--- src/rtl/seq_add_sub_if.sv ---
// Operand/result bundle for seq_add_sub: start/busy/done handshake plus data and flags.
interface seq_add_sub_if #(
  parameter int unsigned N = 16
) ();
  logic         start;
  logic         sub;
  logic         carryin;
  logic [N-1:0] Xin;
  logic [N-1:0] Yin;
  logic         busy;
  logic         done;
  logic [N-1:0] S;
  logic         carryout;
  logic         overflow;
  logic         zero;

  modport master (
    output start, sub, carryin, Xin, Yin,
    input  busy, done, S, carryout, overflow, zero
  );

  modport slave (
    input  start, sub, carryin, Xin, Yin,
    output busy, done, S, carryout, overflow, zero
  );
endinterface

--- src/rtl/seq_add_sub.sv ---
// Multi-cycle adder/subtractor: adds K bits per clock, LS chunk first, with start/busy/done
// handshake and carry/overflow/zero flags registered together with the result.
module seq_add_sub #(
  parameter int unsigned N = 16,
  parameter int unsigned K = 4
) (
  input logic          clk,
  input logic          reset,
  seq_add_sub_if.slave bus
);
  localparam int unsigned CHUNKS = N / K;
  localparam int unsigned CW     = (CHUNKS > 1) ? $clog2(CHUNKS) : 1;

  typedef enum logic [1:0] {StIdle, StRun, StDone} state_t;

  state_t        state_q, state_d;
  logic [N-1:0]  x_q, x_d;
  logic [N-1:0]  y_q, y_d;
  logic [N-1:0]  p_q, p_d;
  logic          c_q, c_d;
  logic [CW-1:0] j_q, j_d;
  logic [N-1:0]  s_q, s_d;
  logic          carry_q, carry_d;
  logic          ovf_q, ovf_d;
  logic          zero_q, zero_d;

  logic [K:0]    sum;
  logic [N-1:0]  p_shift;
  logic          last;

  // Operands shift right each cycle, so the active chunk always sits in the low K bits.
  assign sum  = {1'b0, x_q[K-1:0]} + {1'b0, y_q[K-1:0]} + {{K{1'b0}}, c_q};
  assign last = (j_q == CW'(CHUNKS - 1));

  // Partial sum fills from the top; after CHUNKS steps every chunk is in place.
  if (K == N) begin : g_single
    assign p_shift = sum[K-1:0];
  end else begin : g_multi
    assign p_shift = {sum[K-1:0], p_q[N-1:K]};
  end

  always_comb begin
    state_d = state_q;
    x_d     = x_q;
    y_d     = y_q;
    p_d     = p_q;
    c_d     = c_q;
    j_d     = j_q;
    s_d     = s_q;
    carry_d = carry_q;
    ovf_d   = ovf_q;
    zero_d  = zero_q;

    unique case (state_q)
      StIdle, StDone: begin
        state_d = StIdle;
        if (bus.start) begin
          state_d = StRun;
          x_d     = bus.Xin;
          y_d     = bus.sub ? ~bus.Yin : bus.Yin;
          c_d     = bus.sub | bus.carryin;
          j_d     = '0;
        end
      end
      StRun: begin
        x_d = x_q >> K;
        y_d = y_q >> K;
        p_d = p_shift;
        c_d = sum[K];
        j_d = j_q + CW'(1);
        if (last) begin
          state_d = StDone;
          j_d     = '0;
          s_d     = p_shift;
          carry_d = sum[K];
          // Low bits of the last chunk are the operand sign bits.
          ovf_d   = (x_q[K-1] == y_q[K-1]) && (sum[K-1] != x_q[K-1]);
          zero_d  = (p_shift == '0);
        end
      end
      default: state_d = StIdle;
    endcase
  end

  always_ff @(posedge clk) begin
    if (reset) begin
      state_q <= StIdle;
      x_q     <= '0;
      y_q     <= '0;
      p_q     <= '0;
      c_q     <= 1'b0;
      j_q     <= '0;
      s_q     <= '0;
      carry_q <= 1'b0;
      ovf_q   <= 1'b0;
      zero_q  <= 1'b0;
    end else begin
      state_q <= state_d;
      x_q     <= x_d;
      y_q     <= y_d;
      p_q     <= p_d;
      c_q     <= c_d;
      j_q     <= j_d;
      s_q     <= s_d;
      carry_q <= carry_d;
      ovf_q   <= ovf_d;
      zero_q  <= zero_d;
    end
  end

  assign bus.busy     = (state_q == StRun);
  assign bus.done     = (state_q == StDone);
  assign bus.S        = s_q;
  assign bus.carryout = carry_q;
  assign bus.overflow = ovf_q;
  assign bus.zero     = zero_q;
endmodule

--- src/flat_wrapper.sv ---
// flat-port wrapper written by rule: the top's interface ports become plain ports
module seq_add_sub_flat 
#(
  parameter int unsigned N = 16,
  parameter int unsigned K = 4
)
  (clk, reset, bus_start, bus_sub, bus_carryin, bus_Xin, bus_Yin, bus_busy, bus_done, bus_S, bus_carryout, bus_overflow, bus_zero);
  seq_add_sub_if #(.N(N)) bus_i ();
  input logic clk;
  input logic reset;
  input wire logic [$bits(bus_i.start)-1:0] bus_start;
  input wire logic [$bits(bus_i.sub)-1:0] bus_sub;
  input wire logic [$bits(bus_i.carryin)-1:0] bus_carryin;
  input wire logic [$bits(bus_i.Xin)-1:0] bus_Xin;
  input wire logic [$bits(bus_i.Yin)-1:0] bus_Yin;
  output wire logic [$bits(bus_i.busy)-1:0] bus_busy;
  output wire logic [$bits(bus_i.done)-1:0] bus_done;
  output wire logic [$bits(bus_i.S)-1:0] bus_S;
  output wire logic [$bits(bus_i.carryout)-1:0] bus_carryout;
  output wire logic [$bits(bus_i.overflow)-1:0] bus_overflow;
  output wire logic [$bits(bus_i.zero)-1:0] bus_zero;
  assign bus_i.start = bus_start;
  assign bus_i.sub = bus_sub;
  assign bus_i.carryin = bus_carryin;
  assign bus_i.Xin = bus_Xin;
  assign bus_i.Yin = bus_Yin;
  assign bus_busy = bus_i.busy;
  assign bus_done = bus_i.done;
  assign bus_S = bus_i.S;
  assign bus_carryout = bus_i.carryout;
  assign bus_overflow = bus_i.overflow;
  assign bus_zero = bus_i.zero;
  seq_add_sub #(.N(N), .K(K)) u_core (.clk(clk), .reset(reset), .bus(bus_i));
endmodule
--- config.mk ---
export PLATFORM = ihp-sg13g2
export DESIGN_NAME = seq_add_sub_flat
export DESIGN_NICKNAME = d
export VERILOG_FILES = /design/src/rtl/seq_add_sub_if.sv /design/src/rtl/seq_add_sub.sv /design/src/flat_wrapper.sv
export SDC_FILE = /design/constraint.sdc
export NUM_CORES = 1
export LEC_CHECK = 0
export ABC_AREA = 1
export ABC_CLOCK_PERIOD_IN_PS = 1900
export BUFFER_PORTS_ARGS = -buffer_cell sg13g2_buf_1
export CAP_MARGIN = 10
export CORE_MARGIN = 25
export CORE_UTILIZATION = 60
export CTS_BUF_LIST = sg13g2_buf_8
export DETAILED_ROUTE_END_ITERATION = 8
export PLACE_DENSITY = 0.85
export SKIP_CTS_REPAIR_TIMING = 1
export SKIP_LAST_GASP = 1
export SLEW_MARGIN = 5
export SYNTH_ARGS = -nofsm -noshare
export SYNTH_HDL_FRONTEND = slang
export SYNTH_SLANG_ARGS = --single-unit
export TNS_END_PERCENT = 20
--- constraint.sdc ---
create_clock -name clk -period 1.9 [get_ports clk]
set_input_delay 0.38 -clock clk [delete_from_list [all_inputs] [get_ports clk]]
set_output_delay 0.38 -clock clk [all_outputs]
set_load 0.02 [all_outputs]
==> results of run 1 <==
-- power by group through the flow --
stage	Clock [mW]	Sequential [mW]	Combinational, mW
global placement	0	2.08	0.224
floorplan	0	2.07	0.168
detailed placement	0	2.08	0.233
CTS	1.09	2.06	0.235
finish	1.07	2.06	0.238
global route	1.17	2.07	0.271
-- cells by family after synthesis --
| kind of cell | synth area share (%) |
|---|---|
| AND/OR/NAND/NOR | 13.2 |
| flip-flops | 57.8 |
| other | 0.126 |
| AO/OA/AOI/OAI | 18.9 |
| buffers and inverters | 5.29 |
| XOR/XNOR | 4.78 |
-- metal layers --
| layer | global-route usage, % | routed length [µm] | vias to the layer above | share of wire, % |
|---|---|---|---|---|
| Metal3 | 10.3 | 4360 | 59 | 40 |
| Metal4 | 0.0631 | 367 | 0 | 3.4 |
| Metal5 | 0 | 0 | - | 0 |
| Metal1 | - | - | 1463 | - |
| Metal2 | 19.4 | 6090 | 1152 | 56 |
-- stage by stage --
step	cell area, µm²	std cells
final	7190	504
after global routing	7190	504
after CTS	7190	504
after detailed placement	6720	475
after global placement	6720	475
after floorplan	6250	410
-- cell usage after synthesis --
library cell / instances
nor2b_1: 8
buf_2: 1
nor2_1: 22
buf_1: 22
or2_1: 1
a22oi_1: 21
o21ai_1: 34
nand2_2: 1
xor2_1: 17
nor2_2: 3
nand3_1: 11
nand2_1: 47
dfrbpq_1: 68
a21oi_1: 48
inv_1: 25
xnor2_1: 2
a221oi_1: 8
nand2b_2: 1
nor3_1: 2
tiehi: 1
-- cell type report --
class	instances	share of cell area, %
clock buffers	17	5.58
flip-flops and latches	68	46.3
repair buffers	88	8.88
clock inverters	12	0.909
tie cells	68	6.87
inverters	25	1.89
multi-input cells	226	29.5
-- registers in the layout (all words and copies together), names as in the netlist, 2 cells and up --
signal          flops
u_core.bus.S       16
u_core.j_q          2
u_core.p_q         12
u_core.state_q      2
u_core.x_q         16
u_core.y_q         16
-- worst max-delay path, stage by stage (launching register included) --
cell and delay (ns):
dfrbpq_1 0.22, nand2_2 0.11, inv_1 0.19, buf_1 0.17
-- worst min-delay path by stage --
stage | cells past startpoint | start | slack (ns) | endpoint
floorplan | 1 | u_core.j_q[0] | 0.28 | u_core.j_q[0]
global placement | 2 | u_core.bus.S[3] | 0.27 | u_core.bus.S[3]
detailed placement | 2 | u_core.bus.S[3] | 0.28 | u_core.bus.S[3]
CTS | 2 | u_core.bus.S[6] | 0.29 | u_core.bus.S[6]
global route | 2 | u_core.bus.S[3] | 0.31 | u_core.bus.S[3]
finish | 2 | u_core.bus.S[3] | 0.28 | u_core.bus.S[3]
==> reports/results.txt, run 1 <==
DRC Markers: 0
grt total ovfl: 0
most frequent cells in the layout: buf_1 (88), dfrbpq_1 (68), tiehi (68), a21oi_1 (48), nand2_1 (47)
area taken by multi-input logic gates: 0.00212 mm²
Antenna diodes: 0
critical path type: reg -> out
R2R depth: 7
Area Overhead vs Synth: 24.7%
Seq cells post-synth: 68
All-Layer GR Usage: 7.16%
TritonCTS buffer count: 17
crit path launch: u_core.state_q[0]
Worst-Skew Late Latency: 0.22 ns
final setup fails: 0
n_taps: 0
failing checks: max-fanout violations
Pint: 2.79 mW
Yosys cell types: 20
first-pass GRT wire length: 17,300 µm
Yosys warnings: 1
Die ar.: 0.0219 mm²
max cap viols: 0
final period utilization: 68.0%
CTS tree: done
crit start category: flip-flop
max-fanout violation count: 1
CP endpoint kind: primary output
share of layout cells above drive strength 1: 4.37%
gp weighted congestion: 0.525
Hold Worst Slack: 0.285 ns
largest net degree at the start of global routing: 17
layout net count: 531
sequential power share: 61.2%
Comb pwr share: 7.1%
Root Driver: buf_8
Worst Tran Pin Value: 0.216 ns
IO Count: 58
reg-to-reg slack, setup: 0.62 ns
Min-Delay Path Class: reg -> reg
Total Power: 3.37 mW
reg-to-reg startpoint: u_core.state_q[0]
CP Max Fanout: 8
fillcell total: 399
Die H: 148 µm
Clock Sinks: 68
sw frac: 17.4%
drt pass-1 iters: 4
WP data required: 1.52 ns
Pins Over Slew Limit: 0
vias post-DR: 2,674
Post-Synthesis Cells: 343
Clock transition at path regs: 0.03 ns
unrepaired setup endpoints after global routing: no
P_leak: 161 nW
status: finished with violations
Max Root-Sink Buffers: 2
WL/cell: 21.5 µm
Post-Syn Area: 0.00577 mm²
area share of the largest cell type after synthesis: 57.8%
TNS Setup: 0 ns
port buffer count: 57
vias per cell: 5.31
FF-to-FF End: u_core.x_q[5]
Register Area: 0.00333 mm²
H-Tree Depth: 4
Util after Layout: 78.1%
average size of a mapped cell: 16.8 µm²
Clock power frac: 31.7%
Yosys top cell by area: dfrbpq_1
Core Area: 0.00921 mm²
end of the critical path: bus_busy
vias in the first global route: 2,764
switching power: 585 µW
commonest non-fill, non-tap cell in the layout: buf_1
power per cell area: 469 mW/mm²
Synth area leaders: dfrbpq_1 (58%), a21oi_1 (7.6%), nand2_1 (5.9%), o21ai_1 (5.4%), xor2_1 (4.3%)
slew margin rel.: 91.4%
Initial Util: 62.6%
Worst Slack Setup Final: 0.608 ns
Detailed Route Iter0 Violations: 169
row cnt: 25
crit path DAT: 0.91 ns
initial antenna violation count: 0
Max Clock Freq: 774 MHz
Routed Antenna Nets: 0
Worst Clk Skew: 0.00464 ns
Detailed Place HPWL: 8530 µm
Die Span X: 148 µm
min Tclk post-route: 1.29 ns
Peak VDD IR: 8.91 mV
DP Worst Slack: 0.510 ns
DRT Wirelength: 10,800 µm
final hold viol count: 0
sequential cell area fraction in the yosys report: 57.8%
Power figures use the tool's default switching activity.
==> inputs of run 2 (changes only) <==
ABC_CLOCK_PERIOD_IN_PS = 1000   (was 1900)
CORE_UTILIZATION = 52   (was 60)
PLACE_DENSITY = 0.78   (was 0.85)
clock period = 1 ns   (was 1.9 ns; I/O delays follow)
==> run 2 against run 1 <==
Against the previous run:
- the flow finishes with violations (max-fanout violations, negative setup slack)
- global-route usage shrank 0.23 points
- routed wire length grew 7.7%
- largest cell class unchanged
- via count grew 5.5%
- clock skew shrank 0.00067 ns
- power grew 93%
- die area grew 10%
- register-to-register slack lost 0.67 ns
==> reports/results.txt, run 2 (same netlist as run 1, synthesis figures left out) <==
Die Span X: 155 µm (+4.9%)
Detailed Route Iter0 Violations: 151 (-11%)
Max Root-Sink Buffers: 2 (unchanged)
min Tclk post-route: 1.05 ns
Worst-Skew Late Latency: 0.23 ns (about the same)
H-Tree Depth: 4 (unchanged)
Clock Sinks: 68 (unchanged)
FF-to-FF End: u_core.bus.overflow
initial antenna violation count: 0 (unchanged)
Worst Tran Pin Value: 0.169 ns (-0.0470 ns)
Worst Slack Setup Final: -0.0453 ns (-0.653 ns)
Die H: 155 µm (+4.9%)
placed instance area: 0.00705 mm² (+4.9%)
layout net count: 571 (+7.5%)
Metal3 wire len: 4650 µm (+6.5%)
Area Overhead vs Synth: 33.3%
Root Driver: buf_8
Metal2 WL: 6690 µm (+9.7%)
Hold Worst Slack: 0.167 ns (-0.118 ns)
Min-Delay Path Class: in -> reg
max cap viols: 0 (unchanged)
power per cell area: 848 mW/mm² (+81%)
port buffer count: 57 (unchanged)
reg-to-reg startpoint: u_core.x_q[0]
crit start category: flip-flop
Routed Antenna Nets: 0 (unchanged)
Die ar.: 0.0241 mm² (+10%)
IO Count: 58 (unchanged)
Util after Layout: 72.0% (-6.1 points)
TritonCTS buffer count: 17 (unchanged)
largest net degree at the start of global routing: 17 (unchanged)
crit path DAT: 1.14 ns (+0.23 ns)
reg-to-reg slack, setup: -0.05 ns (-0.67 ns)
All-Layer GR Usage: 6.94% (-0.23 points)
DRC Markers: 0 (unchanged)
DRT Wirelength: 11,700 µm (+7.7%)
Max Clock Freq: 957 MHz
P_leak: 226 nW (+40%)
critical path type: reg -> reg
fillcell total: 529 (+33%)
WL/cell: 21.4 µm (-0.20%)
vias per cell: 5.18 (-2.3%)
Antenna diodes: 0 (unchanged)
share of layout cells above drive strength 1: 11.2% (+6.8 points)
Worst Clk Skew: 0.00397 ns (-0.000670 ns)
Clock transition at path regs: 0.03 ns (about the same)
slew margin rel.: 93.3% (+1.9 points)
final period utilization: 105%
Initial Util: 54.0% (-8.6 points)
most frequent cells in the layout: buf_1 (106), tiehi (68), dfrbpq_1 (66), a21oi_1 (47), nand2_1 (41)
commonest non-fill, non-tap cell in the layout: buf_1
gp weighted congestion: 0.522 (-0.51%)
WP data required: 1.09 ns (-0.43 ns)
first-pass GRT wire length: 18,500 µm (+6.9%)
final setup fails: 1 (+1)
n_taps: 0 (unchanged)
final hold viol count: 0 (unchanged)
unrepaired setup endpoints after global routing: yes
Peak VDD IR: 7.00 mV (-21%)
grt total ovfl: 0 (unchanged)
WL Metal4: 323 µm (-12%)
max-fanout violation count: 1 (unchanged)
R2R depth: 9 (+2)
drt pass-1 iters: 4 (unchanged)
CTS tree: done
row cnt: 27 (+8.0%)
Detailed Place HPWL: 9150 µm (+7.3%)
failing checks: max-fanout violations, negative setup slack
status: finished with violations
vias post-DR: 2,820 (+5.5%)
CP Max Fanout: 3 (-5)
crit path launch: u_core.x_q[0]
Total Power: 6.52 mW (+93%)
Core Area: 0.0107 mm² (+16%)
end of the critical path: u_core.bus.overflow
Pins Over Slew Limit: 0 (unchanged)
CP endpoint kind: flip-flop
DP Worst Slack: -0.0345 ns (-0.545 ns)
post-route cell area: 0.00769 mm² (+6.9%)
vias in the first global route: 2,920 (+5.6%)
-- run 2: cell types whose count changed in the layout (fill, tap and decap cells not counted), sizes merged --
cell	change
buf	+40
-- run 2: how the worst min path moves through the flow --
stage	from	end	slack, ns	depth (start not counted)
floorplan	u_core.j_q[0]	u_core.j_q[0]	0.28	1
global placement	u_core.bus.S[10]	u_core.bus.S[10]	0.28	2
CTS	bus_Xin[12]	u_core.x_q[12]	0.15	3
global route	bus_Xin[13]	u_core.x_q[13]	0.14	3
finish	bus_Xin[14]	u_core.x_q[14]	0.17	3
detailed placement	u_core.bus.S[5]	u_core.bus.S[5]	0.29	2
-- run 2: metrics by stage --
| step | setup TNS (ns) | std cells |
|---|---|---|
| global placement | 0 | 511 |
| finish | -0.0453 | 544 |
| global route | -0.703 | 544 |
| detailed placement | -0.118 | 511 |
| floorplan | 0 | 410 |
| CTS | -0.346 | 540 |
-- run 2: power by group --
group          total [mW]  internal, mW  switching [mW]
clock network        2.04          1.27           0.773
logic               0.565         0.237           0.328
registers            3.91          3.86          0.0473
total                6.52          5.37            1.15
-- run 2: layout make-up --
class                   count  area [µm²]  area share [%]
clock inverters            12        65.3           0.850
multi-input cells         226        2170            28.2
flip-flops and latches     68        3330            43.4
clock buffers              17         401            5.22
repair buffers            128        1070            13.9
tie cells                  68         494            6.42
inverters                  25         154            2.01
-- run 2: worst max-delay path, stage by stage (launching register included) --
cell      delay, ns
dfrbpq_2       0.19
nor2_2         0.06
o21ai_1        0.08
nand2_1        0.05
nand2_2        0.06
nand2_2        0.04
nand2_2        0.07
buf_1          0.08
o21ai_1        0.16
a21oi_1        0.12
-- run 2: layer usage --
| metal | track usage [%] | share of wire, % |
|---|---|---|
| Metal2 | 18.8 | 57 |
| Metal4 | 0 | 2.8 |
| Metal3 | 10.0 | 40 |
| Metal5 | 0 | 0 |
==> inputs of run 3 (changes only) <==
ABC_CLOCK_PERIOD_IN_PS = 1300   (was 1000)
CORE_UTILIZATION = 60   (was 52)
PLACE_DENSITY = 0.85   (was 0.78)
clock period = 1.3 ns   (was 1 ns; I/O delays follow)
==> run 3 against run 2 <==
Against the previous run:
- the run ends with max-fanout violations unresolved
- final cell count shrank 5.7%
- combinational power is 35% lower
- utilization up 6.9 points
- hold slack better by 0.051 ns
- via count is 2.0% lower
==> reports/results.txt, run 3 (same netlist as run 1, synthesis figures left out) <==
status: finished with violations
failing checks: max-fanout violations
CP max stage cell: dfrbpq_1
Clock Sinks: 68 (unchanged)
DRT Wirelength: 11,200 µm (-4.2%)
non-filler cells, final: 513 (-5.7%)
vias per cell: 5.39 (+3.9%)
min Tclk post-route: 1.15 ns
Worst Clk Skew: 0.00447 ns (+0.000498 ns)
Max Clock Freq: 867 MHz
Min-Delay Path Class: in -> reg
Area Overhead vs Synth: 26.0%
Clock power frac: 31.4% (about the same)
CP Max Fanout: 8 (+5)
DRC Markers: 0 (unchanged)
CP endpoint kind: primary output
vias post-DR: 2,764 (-2.0%)
Max Root-Sink Buffers: 2 (unchanged)
Die H: 148 µm (-4.7%)
Pins Over Slew Limit: 0 (unchanged)
Clock transition at path regs: 0.03 ns (about the same)
slowest stage delay, CP: 0.20 ns (about the same)
Hold Worst Slack: 0.218 ns (+0.0514 ns)
critical path cell sequence: nand2_2 -> inv_1 -> buf_2 -> buf_1
Detailed Place HPWL: 8900 µm (-2.8%)
WL Metal4: 494 µm (+53%)
TritonCTS buffer count: 17 (unchanged)
max cap viols: 0 (unchanged)
Routed Antenna Nets: 0 (unchanged)
number of instances in the placed design: 484 (-5.3%)
Core Area: 0.00921 mm² (-14%)
Metal3 wire len: 4360 µm (-6.2%)
most frequent cells in the layout: buf_1 (92), dfrbpq_1 (68), tiehi (68), a21oi_1 (48), nand2_1 (47)
H-Tree Depth: 4 (unchanged)
sequential power share: 61.2% (+1.2 points)
All-Layer GR Usage: 7.39% (+0.45 points)
gp weighted congestion: 0.529 (+1.4%)
Worst-Skew Late Latency: 0.22 ns (about the same)
initial antenna violation count: 0 (unchanged)
Detailed Route Iter0 Violations: 182 (+21%)
row cnt: 25 (-7.4%)
layout net count: 540 (-5.4%)
CTS tree: done
Initial Util: 62.6% (+8.6 points)
Worst Slack Setup Final: 0.147 ns (+0.192 ns)
vias in the first global route: 2,842 (-2.7%)
final setup fails: 0 (-1)
Root Driver: buf_8
power per cell area: 679 mW/mm² (-20%)
Die ar.: 0.0219 mm² (-9.1%)
Comb pwr share: 7.4% (-1.3 points)
crit path DAT: 0.89 ns (-0.25 ns)
placed instance area: 0.00680 mm² (-3.6%)
unrepaired setup endpoints after global routing: no
Die Span X: 148 µm (-4.7%)
largest net degree at the start of global routing: 17 (unchanged)
grt total ovfl: 0 (unchanged)
reg-to-reg slack, setup: 0.22 ns (+0.27 ns)
commonest non-fill, non-tap cell in the layout: buf_1
post-route cell area: 0.00726 mm² (-5.5%)
Hold Path Depth: 2 (-1)
Metal2 WL: 6320 µm (-5.5%)
WL/cell: 21.8 µm (+1.6%)
drt pass-1 iters: 4 (unchanged)
uppermost layer routed: Metal4
slew margin rel.: 91.4% (-1.9 points)
n_taps: 0 (unchanged)
port buffer count: 57 (unchanged)
Total Power: 4.93 mW (-24%)
switching power: 849 µW (-26%)
final period utilization: 88.7%
share of layout cells above drive strength 1: 5.26% (-6.0 points)
Worst Tran Pin Value: 0.216 ns (+0.0472 ns)
first-pass GRT wire length: 18,000 µm (-3.0%)
Util after Layout: 78.9% (+6.9 points)
IO Count: 58 (unchanged)
critical path type: reg -> out
Antenna diodes: 0 (unchanged)
TNS Setup: 0 ns (+0.0453 ns)
sw frac: 17.2% (-0.40 points)
DP Worst Slack: 0.147 ns (+0.181 ns)
max-fanout violation count: 1 (unchanged)
R2R depth: 6 (-3)
Peak VDD IR: 7.13 mV (+1.9%)
P_leak: 163 nW (-28%)
WP data required: 1.04 ns (-0.05 ns)
crit start category: flip-flop
final hold viol count: 0 (unchanged)
Pint: 4.08 mW (-24%)
## run 3: path summary, 6_finish.rpt
| kind | from | to |
|---|---|---|
| max | u_core.state_q[0] | bus_busy |
| max reg2reg | u_core.j_q[0] | u_core.bus.S[9] |
| min | reset | u_core.state_q[1] |
| min reg2reg | u_core.bus.S[5] | u_core.bus.S[5] |
## run 3: metal layers
metal	GRT usage [%]	vias up
Metal5	0	-
Metal4	0.232	0
Metal3	10.4	81
Metal2	20.1	1192
Metal1	-	1491
## run 3: area by class of cell
type	count	area, µm²
inverter	25	136
clock buffer	17	401
clock inverter	12	65.3
timing repair buffer	97	713
fill	380	1950
tie	68	494
multi-input combinational	226	2120
sequential	68	3330
## run 3: power groups by stage
stage          Sequential, mW  Combinational [mW]  Clock (mW)
6_report                 3.02               0.366        1.55
5_1_grt                  3.02               0.414        1.67
4_1_cts                  3.02               0.361        1.57
3_5_place_dp             3.04               0.356           0
3_3_place_gp             3.04               0.341           0
2_1_floorplan            3.02               0.246           0
## run 3: worst max-delay path, delay by kind of cell, from the launching register on
kind,cells,cell delay [ns]
buffers and inverters,3,0.38
flip-flops,1,0.20
AND/OR/NAND/NOR,1,0.09
